--- config.mk ---
export PLATFORM = ihp-sg13g2
export DESIGN_NAME = tt_um_logic_op_scheduler
export DESIGN_NICKNAME = d
export VERILOG_FILES = /design/src/rtl/tt_um_logic_op_scheduler.sv
export SDC_FILE = /design/constraint.sdc
export NUM_CORES = 1
export LEC_CHECK = 0
export ABC_AREA = 0
export BUFFER_PORTS_ARGS = -buffer_cell sg13g2_buf_2
export CELL_PAD_IN_SITES_DETAIL_PLACEMENT = 0
export CELL_PAD_IN_SITES_GLOBAL_PLACEMENT = 1
export CORE_AREA = 18 18 93 150
export CTS_BUF_LIST = sg13g2_buf_4 sg13g2_buf_8
export DETAILED_ROUTE_END_ITERATION = 8
export DIE_AREA = 0 0 111 168
export GPL_ROUTABILITY_DRIVEN = 0
export PLACE_DENSITY = 0.81
export SETUP_SLACK_MARGIN = 0.1
export SLEW_MARGIN = 30
export SYNTH_ARGS = -nofsm -noshare
export SYNTH_HDL_FRONTEND = slang
export SYNTH_SLANG_ARGS = --single-unit
--- constraint.sdc ---
create_clock -name clk -period 1 [get_ports clk]
set_input_delay 0.05 -clock clk [delete_from_list [all_inputs] [get_ports clk]]
set_output_delay 0.05 -clock clk [all_outputs]
set_load 0.02 [all_outputs]
--- src/rtl/tt_um_logic_op_scheduler.sv ---
// tt_um_logic_op_scheduler: command-driven sequencer for an 8-bit AND/OR/XOR/NAND unit
module tt_um_logic_op_scheduler #(
  parameter int DATA_W = 8,
  parameter int CNT_W = 5
) (
  input  logic              clk,
  input  logic              rst_n,
  input  logic              ena,
  input  logic [DATA_W-1:0] ui_in,
  input  logic [7:0]        uio_in,
  output logic [DATA_W-1:0] uo_out,
  output logic [7:0]        uio_out,
  output logic [7:0]        uio_oe
);
  typedef enum logic [1:0] {IDLE, EXEC, DONE} state_t;
  state_t state, state_n;
  logic [DATA_W-1:0] a, b, res, r;
  logic [CNT_W-1:0] cnt;
  logic [1:0] op;
  logic chain, ready, busy, done, acc, abort, run;
  logic unused;
  assign unused = &{1'b0, uio_in[7:3]};
  assign acc = ena && uio_in[0] && (ready || uio_in[2:1] == 2'b11);
  assign abort = acc && uio_in[2:1] == 2'b11;
  assign run = acc && uio_in[2:1] == 2'b10;
  assign r = op == 2'd0 ? a & b : op == 2'd1 ? a | b : op == 2'd2 ? a ^ b : ~(a & b);
  always_ff @(posedge clk or negedge rst_n)
    if (!rst_n) state <= IDLE;
    else state <= state_n;
  always_comb begin
    state_n = !ena ? state : abort ? IDLE :
              state == IDLE ? (run ? EXEC : IDLE) :
              state == EXEC ? (cnt == '0 ? DONE : EXEC) : IDLE;
  end
  always_comb begin
    ready = state == IDLE;
    busy = state == EXEC;
    done = state == DONE;
  end
  always_ff @(posedge clk or negedge rst_n)
    if (!rst_n) begin
      a <= '0;
      b <= '0;
      res <= '0;
      cnt <= '0;
      op <= '0;
      chain <= 1'b0;
    end else if (ena) begin
      if (abort) begin
        a <= '0;
        b <= '0;
        res <= '0;
        cnt <= '0;
      end else if (acc && uio_in[2:1] == 2'b00) a <= ui_in;
      else if (acc && uio_in[2:1] == 2'b01) b <= ui_in;
      else if (run) begin
        op <= ui_in[1:0];
        cnt <= ui_in[CNT_W+1:2];
        chain <= ui_in[7];
      end else if (busy) begin
        res <= r;
        if (chain) a <= r;
        b <= {b[DATA_W-2:0], b[DATA_W-1]};
        if (cnt != '0) cnt <= cnt - 1'b1;
      end
    end
  assign uo_out = res;
  assign uio_out = {res == '0, done, busy, ready, 4'b0000};
  assign uio_oe = 8'hF0;
endmodule

== Word level (Yosys, flattened, before mapping) ==
Index checks and enable logic that the tools add are counted.
Storage, ports and cells
  register bits after elaboration: 34
  output and inout bits: 24
Cells by class
  muxes and demuxes: 30
  eq/ne operators: 13
  add/subtract/negate cells: 1
  reductions and logical operators: 24
  bitwise logic cells: 7
Operators by type and width (count)
  2-to-1 mux 8 bit: 19
  2-to-1 mux 5 bit: 6
  AND reduction 5 bit: 4
  nonzero test 3 bit: 5
  AND 8 bit: 1
  == test 2 bit, second input constant: 4
  logical NOT 8 bit: 1
  2-to-1 mux 2 bit: 4
  inverter 8 bit: 1
  bitwise OR 8 bit: 1
  XOR 8 bit: 1
  == test 2 x 1 -> 1 bit, second input constant: 3
  logical AND 1 bit: 6
  logical NOT 2 bit: 3
  inequality test 2 bit, second input constant: 3
  inequality test 3 x 2 -> 1 bit, second input constant: 2
  logical NOT 5 bit: 1
  nonzero test 5 bit: 1
  subtractor 5 x 1 -> 5 bit, second input constant: 1
  AND reduction 4 bit: 1
  inequality test 3 bit, second input constant: 1
  inverter 1 bit: 3
  nonzero test 2 bit: 1
  logical OR 1 bit: 1
  2-to-1 mux 1 bit: 1

== Depth between registers and ports, before layout ==
Gate-level depths: netlist of run 1.
  depth in word-level cells: 11
  depth in mapped cells: 8
  gate-level depth less buffers: 6

== Worst setup path before layout of run 1 ==
OpenSTA, ideal clock, no wires.
  path kind: reg2reg
  start point: register state[0]
  end point: register a[0]
  buffers on the path: 1
  cell stages (with the launch flop): 7
  slack: -0.137 ns
  data arrival time: 1.009 ns
  library setup time: 0.128 ns
  cells stage by stage: dfrbpq_1 > or2_1 > nor4_2 > o21ai_1 > buf_4 > nand2b_2 > o21ai_1
Between the ends
  word-level cells in the longest chain between the ends: 6
  elaborated cells on any way between the ends: 15
  classes of those cells: eq/ne: 3; mux: 2; reduce/logical: 10
Ends and longest elaborated chain
  start, declared: RTL line 16  | state_t state, state_n;
  start signal, assigned: RTL line 29  | else state <= state_n;
  logical NOT 2 bit: RTL line 36  | ready = state == IDLE;
  logical OR 1 bit: RTL line 23  | assign acc = ena && uio_in[0] && (ready || uio_in[2:1] == 2'b11);
  logical AND 1 bit: RTL line 23
  logical AND 1 bit (on tied branches)
  inequality test 3 bit (no source line), or another cell as far along
  AND reduction 5 bit (no source line) / 2-to-1 mux 8 bit (equally long branches)
  end signal, assigned: RTL line 54  | end else if (acc && uio_in[2:1] == 2'b00) a <= ui_in;
  end signal, assigned: RTL line 62  | if (chain) a <= r;
  end, declared: RTL line 17  | logic [DATA_W-1:0] a, b, res, r;
Several ways; a longest one is shown, not always the timed one.
A chain may end at the register's enable or synchronous reset.

== Final worst setup path of run 1 ==
  start point: register state[1]
  end point: register cnt[3]
Between the ends
  word-level cells in the longest chain between the ends: 8
  elaborated cells on any way between the ends: 17
  classes of those cells: eq/ne: 3; mux: 4; reduce/logical: 10
Ends and longest elaborated chain
  logical NOT 2 bit: RTL line 36
  logical OR 1 bit: RTL line 23
  logical AND 1 bit: RTL line 23
  logical AND 1 bit: RTL line 25  | assign run = acc && uio_in[2:1] == 2'b10;
  2-to-1 mux 5 bit: RTL line 56  | else if (run) begin
  2-to-1 mux 5 bit: RTL line 55  | else if (acc && uio_in[2:1] == 2'b01) b <= ui_in;
  2-to-1 mux 5 bit: RTL line 54
  2-to-1 mux 5 bit: RTL line 49  | if (abort) begin
  end signal, assigned: RTL line 58  | cnt <= ui_in[CNT_W+1:2];
  end signal, assigned: RTL line 64  | if (cnt != '0) cnt <= cnt - 1'b1;
  end, declared: RTL line 18  | logic [CNT_W-1:0] cnt;
Several ways; a longest one is shown, not always the timed one. The select of a mux whose other input is x is not followed.

==> qor.yml, run 1 <==
status:
  outcome: "finished with violations"
  violations: "setup timing"
cells_and_area:
  diodes: 0
  syn_to_final_growth_pct: 26.27
  final_util_pct: 49.34
  drive_gt1_share_pct: 30.21
  n_fill_cell: 578
  fin_nets: 346
setup_path:
  cp_slowest_cell: "or2_2"
  cp_cell_sequence: "or2_1 -> inv_2 -> nand4_1 -> or2_2 -> buf_1 -> nor2_2 -> nor3_2"
  rr_worst_depth: 7
  critPathRequiredTime_ns: 1.11
  crit_path_start_kind: "flop"
  reg2reg_to: "cnt[3]$_DFFE_PN0P_"
  ff2ff_setup_slack_ns: -0.07
  critPathMaxStageDelay_ns: 0.22
  crit_fanout: 6
  end_kind: "flop"
  reg2reg_from: "state[1]$_DFFE_PN0P_"
  cp.arrival_ns: 1.18
  worst-setup-path-type: "flop to flop"
sta:
  min_period_over_period_pct: 106.9
  layout_setup_ws_ns: -0.06864
  fmax_mhz: 935.8
  max_slew.worst_pin.slew_ns: 0.2192
  whs_ns: 0.01782
  slew_violations: 0
  drv_fanout: 0
  final-setup-viol-count: 26
  finalCriticalPeriod_ns: 1.069
  slew_headroom_pct: 91.26
  fin_skew_ns: 0.004005
  hold_viol: 0
  rsz0062_at_grt: "yes"
hold_path:
  min_to: "b[0]$_DFFE_PN0P_"
  min_path_type: "primary input to flop"
  min_path_cells: 3
  hold_start: "ui_in[0]"
clock_tree:
  cts_htree_levels: 3
  clockBufferDepth: 2
  cts_buffers: 9
  cts_root_buf: "buf_4"
  cts.sinks: 34
  cts_tree: "built"
  clock_latency_ns: 0.22
  clk_pin_slew_ns: 0.04
die:
  initial_utilization_pct: 39.07
  io_pins: 43
  die_h_um: 168
  die_area_sq_um: 18650
  core_sq_um: 9562
  fp.dieW_um: 111
  tap_cells: 0
  num_rows: 34
logic_synthesis:
  synth.cell_area_sq_um: 3736
  seq_area_frac_synth_pct: 44.59
  syn-instance-count: 251
  ys_types: 33
  yosysWarnings: 1
  syn_avg_cell_area_sq_um: 14.88
  synth-seq-cells: 34
pwr:
  total_power_uw: 5908
  leakage_uw: 0.3292
  p_per_area_nw_per_um2: 1252
  ir_drop_mv: 5.823
global_route:
  grt_pass1_vias: 1931
  grt_pass1_wl_mm: 12.95
  grt_remaining_overflow: 0
  grt_max_degree: 9
  grt_use_total_pct: 6.415
  antenna_found_initial: 0
place:
  post-dp-hpwl_mm: 6.409
  port_buffers: 25
route:
  routedWlPerCell_um: 25.11
  firstDrtPassIters: 4
  drt_iter0_markers: 123
  postRouteAntennaNets: 0
  routed_wl_mm: 8.310
  drc: 0
  vias_per_cell: 6.121
  vias: 2026
run:
  drv_cap: 0
-- power breakdown --
group          internal [uW]  total [uW]  switching [uW]
Sequential              2670        3020             356
Clock                    347         686             338
Combinational           1110        2200            1090
-- per-stage QoR --
step / std cells / area, sq um / setup TNS [ns] / setup slack (ns)
after CTS: 326 / 4570 / -0.4801 / -0.04794
after global placement: 302 / 4186 / -0.7485 / -0.06251
after detailed placement: 302 / 4186 / -1.180 / -0.08035
after floorplan: 261 / 3879 / -1.038 / -0.1172
final: 331 / 4717 / -0.6090 / -0.06864
after global routing: 331 / 4717 / -2.960 / -0.1556
-- cell usage after synthesis, drive strengths merged --
library cell	instances	area [sq um]
inv	5	27.22
buf	30	257.6
a22oi	1	10.85
nor2b	1	9.072
or2	11	99.79
nor4	4	54.43
and4	1	14.52
a221oi	7	101.6
and3	7	88.91
and2	18	163.3
nand2	25	188.7
nor3	17	161.5
a21o	2	25.40
xor2	1	14.52
o21ai	18	163.3
dfrbpq	34	1666
nand2b	5	56.25
nor2	13	97.98
nand3	2	18.14
nand3b	1	12.70
a21oi	35	317.5
tiehi	1	7.258
tielo	1	7.258
nand4	3	32.66
mux2	7	127.0
or3	1	12.70
-- kinds of logic (layout without fill, tap and decap cells) --
group	after synthesis	count (layout)	share of synthesized area, %
AO/OA/AOI/OAI	63	63	16.56
buffers and inverters	35	105	7.625
other	2	12	0.3885
AND/OR/NAND/NOR	109	109	27.05
XOR/XNOR	1	1	0.3885
multiplexers	7	7	3.400
flip-flops	34	34	44.59
-- worst max-delay path: cells and delay by family, from the launching register on --
family | cells | cell delay [ns]
AND/OR/NAND/NOR | 5 | 0.62
flip-flops | 1 | 0.19
buffers and inverters | 2 | 0.13
-- registers in the layout, indices dropped and copies added, names as in the netlist --
name    flops
a           8
chain       1
uo_out      8
state       2
cnt         5
op          2
b           8
-- per-layer routing --
layer | vias to the layer above | wire (um) | GRT usage, %
Metal2 | 917 | 4932 | 18.98
Metal3 | 76 | 2917 | 7.807
Metal4 | 2 | 459 | 0.3057
Metal1 | 1031 | - | -
Metal5 | - | 0 | 0
-- final cells by class --
type	count	area, sq um	share of cell area [%]
Sequential cell	34	1677	35.54
Clock inverter	6	32.66	0.6923
Tie cell	12	87.09	1.846
Multi-Input combinational cell	180	1898	40.23
Inverter	5	30.84	0.6538
Timing Repair Buffer	85	861.8	18.27
Clock buffer	9	130.6	2.769
-- cell usage in the layout, fill, tap and decap left out, drive strengths merged --
cell type / instances
nor3: 17
mux2: 7
nand2: 25
a21o: 2
nand4: 3
tielo: 8
a221oi: 7
or3: 1
tiehi: 4
and3: 7
nand2b: 5
a22oi: 1
o21ai: 18
nand3: 2
xor2: 1
nor2: 13
and4: 1
and2: 18
nand3b: 1
a21oi: 35
buf: 94
nor2b: 1
inv: 11
dfrbpq: 34
nor4: 4
or2: 11
-- worst max-delay path by stage --
stage | slack, ns | endpoint | startpoint
6_report | -0.07 | cnt[3]$_DFFE_PN0P_ | state[1]$_DFFE_PN0P_
5_1_grt | -0.16 | cnt[3]$_DFFE_PN0P_ | state[1]$_DFFE_PN0P_
4_1_cts | -0.05 | a[1]$_DFFE_PN0P_ | state[0]$_DFFE_PN0P_
3_5_place_dp | -0.08 | a[1]$_DFFE_PN0P_ | state[1]$_DFFE_PN0P_
3_3_place_gp | -0.06 | cnt[0]$_DFFE_PN0P_ | state[1]$_DFFE_PN0P_
2_1_floorplan | -0.12 | a[6]$_DFFE_PN0P_ | state[1]$_DFFE_PN0P_
-- repair_timing --
action / CTS / global route
pin swaps: 12 / 10
setup endpoints to repair: 35 / 37
hold buffers: 0 / 0
setup buffers: 9 / 5
cloned: 0 / 0
gates resized for setup: 26 / 19
Note: power is estimated with default switching activity, not from simulation.
==> run 2: changes to the inputs <==
Settings changed: ABC_AREA 0 to 1, CORE_AREA 18 18 93 150 to 18 18 96 156, DIE_AREA 0 0 111 168 to 0 0 114 174, PLACE_DENSITY 0.81 to 0.82.
==> run 2 against run 1 <==
Net effect:
- the run still ends with setup timing unresolved
- power is 2.5% higher
- core utilization shrank 0.36 points
- clock skew increased by 0.0023 ns
- non-clock buffer count is 1 lower
- cell area rose by 9.8%
- worst hold slack better by 0.020 ns
- routed wire length grew 0.85%
- via count is 9.3% higher
- maximum frequency increased by 1.8%
- die area increased by 6.4%
- clock power rose by 3%
==> qor.yml, run 2 <==
status:
  outcome: "finished with violations"
  violations: "setup timing"
route:
  routed_wl_mm: 8.381  # +0.85%
  drt_iter0_markers: 124  # +0.81%
  routedWlPerCell_um: 20.24  # -19%
  drc: 0  # unchanged
  firstDrtPassIters: 4  # unchanged
  postRouteAntennaNets: 0  # unchanged
  vias_per_cell: 5.350  # -13%
  vias: 2215  # +9.3%
die:
  initial_utilization_pct: 37.81  # -1.3 points
  die_area_sq_um: 19840  # +6.4%
  io_pins: 43  # unchanged
  fp.dieW_um: 114  # +2.7%
  core_sq_um: 10580  # +11%
  num_rows: 36  # +5.9%
  die_h_um: 174  # +3.6%
  tap_cells: 0  # unchanged
place:
  port_buffers: 25  # unchanged
  post-dp-hpwl_mm: 6.501  # +1.4%
clock_tree:
  clockBufferDepth: 2  # unchanged
  cts_root_buf: "buf_4"
  cts_tree: "built"
  clk_pin_slew_ns: 0.04  # about the same
  cts_htree_levels: 3  # unchanged
  clock_latency_ns: 0.23  # about the same
  cts.sinks: 34  # unchanged
  cts_buffers: 9  # unchanged
logic_synthesis:
  synth-seq-cells: 34  # unchanged
  synthTopCellsByArea: "dfrbpq_1 (42%), nand2_1 (26%), nand3_1 (6.6%)"
  syn-instance-count: 329  # +31%
  synthTopCellsByCount: "nand2_1 (145), dfrbpq_1 (34), nand3_1 (29), buf_1 (22), inv_1 (20)"
  yosysTopAreaCell: "dfrbpq_1"
  synth_top_area_share_pct: 41.63  # -3.0 points
  yosysMostFrequentCell: "nand2_1"
  seq_area_frac_synth_pct: 41.63  # -3.0 points
  synth-main-ff-cell: "dfrbpq_1"
  yosysWarnings: 1  # unchanged
  synth.cell_area_sq_um: 4001  # +7.1%
  ys_types: 22  # -33%
  syn_avg_cell_area_sq_um: 12.16  # -18%
sta:
  final-setup-viol-count: 13  # -50%
  whs_ns: 0.03799  # +0.02017 ns
  fin_skew_ns: 0.006260  # +0.002255 ns
  layout_setup_ws_ns: -0.04992  # +0.01872 ns
  fmax_mhz: 952.5  # +1.8%
  hold_viol: 0  # unchanged
  slew_violations: 0  # unchanged
  finalCriticalPeriod_ns: 1.050  # -0.01872 ns
  slew_headroom_pct: 90.63  # -0.63 points
  fin_tns_setup_ns: -0.3088  # +0.3003 ns
  rsz0062_at_grt: "yes"
  drv_fanout: 0  # unchanged
  max_slew.worst_pin.slew_ns: 0.2349  # +0.01568 ns
  min_period_over_period_pct: 105.0  # -1.9 points
setup_path:
  cp.arrival_ns: 1.16  # -0.02 ns
  crit_fanout: 8  # +2
  cp_top_family: "simple AND/OR/NAND/NOR gates"
  critPathRequiredTime_ns: 1.11  # about the same
  cp_slowest_cell: "dfrbpq_2"
  cp_common_cell: "nand2_1"
  worst-setup-path-type: "flop to flop"
  critPathMaxStageDelay_ns: 0.19  # -0.03 ns
  cp_cell_sequence: "inv_2 -> nand2_2 -> nor2_2 -> nand3_1 -> buf_2 -> a21oi_2 -> buf_8 -> nand2_1 -> nand2_1"
  path_buf_inv: 3  # +1
  crit_path_start_kind: "flop"
  end_kind: "flop"
run:
  drv_cap: 0  # unchanged
global_route:
  grt_pass1_vias: 2197  # +14%
  grt_use_total_pct: 6.165  # -0.25 points
  antenna_found_initial: 0  # unchanged
  grt_pass1_wl_mm: 13.49  # +4.1%
  grt_remaining_overflow: 0  # unchanged
  grt_max_degree: 9  # unchanged
cells_and_area:
  fin_nets: 429  # +24%
  layout_common_cells: "nand2_1 (100), nand2_2 (49), buf_1 (35)"
  diodes: 0  # unchanged
  mostFrequentLayoutCell: "nand2_1"
  drive_gt1_share_pct: 31.16  # +0.95 points
  syn_to_final_growth_pct: 29.52
pwr:
  ir_drop_mv: 23.70  # +310%
  p_per_area_nw_per_um2: 1169  # -6.7%
  leakage_uw: 0.3611  # +9.7%
hold_path:
  min_path_type: "primary input to flop"
run 2: changes by cell type after synthesis, moves of 8 or more:
cell | before | now
nand2_1 | 23 | 145
a21oi_1 | 35 | 2
nor2b_1 | 1 | 9
inv_1 | 5 | 20
nand4_1 | 3 | 15
nor3_1 | 16 | 2
nand3_1 | 2 | 29
or2_1 | 11 | 0
and2_1 | 18 | 1
run 2: final timing paths:
path                                           start                     to  slack (ns)  cells after the start
worst max-delay path            state[1]$_DFFE_PN0P_       b[7]$_DFFE_PN0P_       -0.05                      9
max in group asynchronous                      rst_n     cnt[1]$_DFFE_PN0P_        0.63                      2
min in group asynchronous                      rst_n  uo_out[5]$_DFFE_PN0P_        0.07                      1
worst min-delay path                        ui_in[1]      op[1]$_DFFE_PN0P_        0.04                      2
worst min register to register    cnt[2]$_DFFE_PN0P_     cnt[2]$_DFFE_PN0P_        0.30                      2
worst max register to register  state[1]$_DFFE_PN0P_       b[7]$_DFFE_PN0P_       -0.05                      9
run 2: timing repair:
item,in CTS,in global routing
gates resized for setup,41,34
setup buffers,9,4
setup endpoints to repair,35,36
pin swaps,7,13
hold buffers,0,1
endpoints found under the hold margin,0,1
run 2: cell families (layout without fill, tap and decap cells):
family                 count (synthesis)  in the layout  synth area share (%)
AND/OR/NAND/NOR                      229            229                 45.53
other                                  2             12                0.3628
XOR/XNOR                               2              2                0.7256
flip-flops                            34             34                 41.63
multiplexers                           2              2                0.9070
buffers and inverters                 46            121                 7.528
AO/OA/AOI/OAI                         14             14                 3.311
run 2: metrics by stage:
stage          total power [uW]  setup WS [ns]  utilization (%)  cells  instance area, sq um
2_1_floorplan              4195       0.006252                -    339                  4131
3_3_place_gp               4855       -0.04579            43.23    385                  4574
3_5_place_dp               4899       -0.05503            43.23    385                  4574
4_1_cts                    5841       -0.01623            47.17    409                  4991
5_1_grt                    6508        -0.1331            48.97    414                  5182
6_report                   6058       -0.04992            48.97    414                  5182
run 2: final cells by class:
cell class | instances | area, sq um
inverter | 22 | 137.9
clock inverter | 6 | 32.66
clock buffer | 9 | 130.6
sequential | 34 | 1671
timing repair buffer | 84 | 905.4
tie | 12 | 87.09
multi-input combinational | 247 | 2217
fill | 660 | 5400
run 2: routing by layer:
metal / vias up / routed length [um] / global-route usage, %
Metal1: 1215 / - / -
Metal2: 939 / 5053 / 17.19
Metal3: 59 / 3065 / 8.276
Metal4: 2 / 258 / 0
Metal5: - / 3 / 0
run 2: power by group:
part	switching (uW)	internal [uW]	total [uW]
Clock	357	348	705
Combinational	1410	1170	2590
Sequential	249	2520	2770
run 2: worst reg2reg max path, stage delays in order, from the launching register on:
cell,delay [ns]
dfrbpq_2,0.19
inv_2,0.04
nand2_2,0.06
nor2_2,0.12
nand3_1,0.14
buf_2,0.12
a21oi_2,0.08
buf_8,0.10
nand2_1,0.05
nand2_1,0.04
==> run 3: changes to the inputs <==
Settings changed: CELL_PAD_IN_SITES_DETAIL_PLACEMENT 0 to 1, CELL_PAD_IN_SITES_GLOBAL_PLACEMENT 1 to 2, CORE_AREA 18 18 96 156 to 18 18 105 173, DIE_AREA 0 0 114 174 to 0 0 123 191, PLACE_DENSITY 0.82 to 0.81, SKIP_CTS_REPAIR_TIMING from default to 1.
==> run 3 against run 2 <==
Net effect:
- the run still ends with setup timing unresolved
- global-route usage fell by 0.45 points
- cell count fell by 2.2%
- power rose by 2.5%
- critical path type unchanged
- worst setup slack improved by 0.024 ns
- cell area fell by 3.3%
- count of clock-buffer cells in the layout did not move
- largest cell class unchanged
- critical path depth did not move
==> qor.yml, run 3 (synthesis results as in run 2) <==
sta:
  slew_headroom_pct: 90.43  # -0.21 points
  finalCriticalPeriod_ns: 1.026  # -0.02408 ns
  layout_setup_ws_ns: -0.02584  # +0.02408 ns
  rsz0062_at_grt: "yes"
  max_slew.worst_pin.slew_ns: 0.2400  # +0.005152 ns
  drv_fanout: 0  # unchanged
  min_period_over_period_pct: 102.6  # -2.4 points
  fin_tns_setup_ns: -0.3102  # -0.001420 ns
  fin_skew_ns: 0.003592  # -0.002668 ns
  fmax_mhz: 974.8  # +2.3%
  slew_violations: 0  # unchanged
  final-setup-viol-count: 21  # +8
  hold_viol: 0  # unchanged
setup_path:
  crit_path_start_kind: "flop"
  critPathRequiredTime_ns: 1.04  # -0.07 ns
  end_kind: "flop"
  cp_slowest_cell: "dfrbpq_2"
  reg2reg_from: "state[1]$_DFFE_PN0P_"
  cp.arrival_ns: 1.07  # -0.09 ns
  path_buf_inv: 3  # unchanged
  worst-setup-path-type: "flop to flop"
  critPathMaxStageDelay_ns: 0.19  # about the same
  crit_fanout: 6  # -2
  cp_cell_sequence: "inv_2 -> nand2_2 -> nor2_2 -> buf_8 -> nand2_2 -> buf_8 -> nand2_1 -> nand2_1 -> o21ai_1"
  startpoint: "state[1]$_DFFE_PN0P_"
  cp_top_family: "simple AND/OR/NAND/NOR gates"
route:
  vias: 2179  # -1.6%
  vias_per_cell: 5.380  # +0.56%
  wl_metal2_mm: 5.661  # +12%
  wl_metal3_mm: 3.452  # +13%
  wl_metal4_um: 185  # -28%
  drt_iter0_markers: 112  # -9.7%
  drc: 0  # unchanged
  routed_wl_mm: 9.299  # +11%
  routedWlPerCell_um: 22.96  # +13%
  postRouteAntennaNets: 0  # unchanged
  firstDrtPassIters: 4  # unchanged
clock_tree:
  cts.sinks: 34  # unchanged
  cts_root_buf: "buf_8"
  cts_buffers: 9  # unchanged
  cts_tree: "built"
  cts_htree_levels: 3  # unchanged
  clk_pin_slew_ns: 0.03  # about the same
  clock_latency_ns: 0.17  # -0.06 ns
  clockBufferDepth: 2  # unchanged
die:
  num_rows: 40  # +11%
  initial_utilization_pct: 30.62  # -7.2 points
  core_sq_um: 13060  # +23%
  die_area_sq_um: 23490  # +18%
  fp.dieW_um: 123  # +7.9%
  io_pins: 43  # unchanged
  die_h_um: 191  # +9.8%
  tap_cells: 0  # unchanged
global_route:
  grt_remaining_overflow: 0  # unchanged
  grt_pass1_vias: 2257  # +2.7%
  grt_max_degree: 9  # unchanged
  grt_pass1_wl_mm: 14.82  # +9.9%
  antenna_found_initial: 0  # unchanged
  grt_use_total_pct: 5.717  # -0.45 points
cells_and_area:
  n_fill_cell: 1014  # +54%
  layout.cells.non_filler: 405  # -2.2%
  diodes: 0  # unchanged
  mostFrequentLayoutCell: "nand2_1"
  syn_to_final_growth_pct: 25.26
  layout_common_cells: "nand2_1 (119), buf_1 (35), nand2_2 (30), dfrbpq_1 (30)"
  drive_gt1_share_pct: 24.44  # -6.7 points
  fin_nets: 420  # -2.1%
hold_path:
  min_path_type: "primary input to flop"
  hold_start: "ui_in[7]"
run:
  drv_cap: 0  # unchanged
place:
  placed_cells: 385  # unchanged
  post-place-ws_ns: -0.06761  # -0.01258 ns
  port_buffers: 25  # unchanged
  post-dp-hpwl_mm: 7.518  # +16%
pwr:
  ir_drop_mv: 7.374  # -69%
  p_per_area_nw_per_um2: 1239  # +6.0%
  total_power_uw: 6209  # +2.5%
  leakage_uw: 0.4860  # +35%
status:
  violations: "setup timing"
  outcome: "finished with violations"
run 3: cell count changes in the layout (fill, tap and decap cells not counted), moves of 2 or more:
cell / delta
nor3_1: +2
buf_4: -7
nor3_2: -2
buf_8: +3
nand2_1: +19
buf_2: -4
nand2_2: -19
run 3: area by class of cell:
class,instances,area [sq um],share of cell area (%)
clock inverters,6,32.66,0.6517
tie cells,12,87.09,1.738
repair buffers,75,740.3,14.77
multi-input cells,247,2130,42.51
flip-flops and latches,34,1673,33.38
inverters,22,136.1,2.715
clock buffers,9,212.3,4.236
run 3: worst min-delay path, stage by stage:
cell	delay [ns]
buf_2	0.08
nor2_2	0.06
a21oi_2	0.03
run 3: worst paths after layout:
check / endpoint / slack [ns] / cells after the start
worst min-delay path: chain$_DFFE_PN0P_ / 0.08 / 3
min in group asynchronous: b[0]$_DFFE_PN0P_ / 0.15 / 1
worst max-delay path: state[0]$_DFFE_PN0P_ / -0.03 / 9
worst max register to register: state[0]$_DFFE_PN0P_ / -0.03 / 9
max in group asynchronous: b[6]$_DFFE_PN0P_ / 0.54 / 2
worst min register to register: chain$_DFFE_PN0P_ / 0.30 / 2
run 3: layer usage:
metal | part of all wire (%) | up-vias | track usage, %
Metal1 | - | 1195 | -
Metal2 | 61 | 955 | 16.61
Metal3 | 37 | 29 | 7.507
Metal4 | 2.0 | 0 | 0
Metal5 | 0 | - | 0
run 3: through the flow:
step / instance area (sq um) / util (%) / hold WS (ns)
floorplan: 4131 / - / 0.1313
global placement: 4570 / 34.99 / 0.2599
detailed placement: 4570 / 34.99 / 0.2660
CTS: 4815 / 36.86 / 0.07628
global route: 5011 / 38.36 / 0.06021
finish: 5011 / 38.36 / 0.08482
run 3: report_power, final:
part / total [uW] / internal [uW] / switching (uW)
sequential: 2790 / 2530 / 261
clock: 1100 / 678 / 420
combinational: 2320 / 989 / 1330
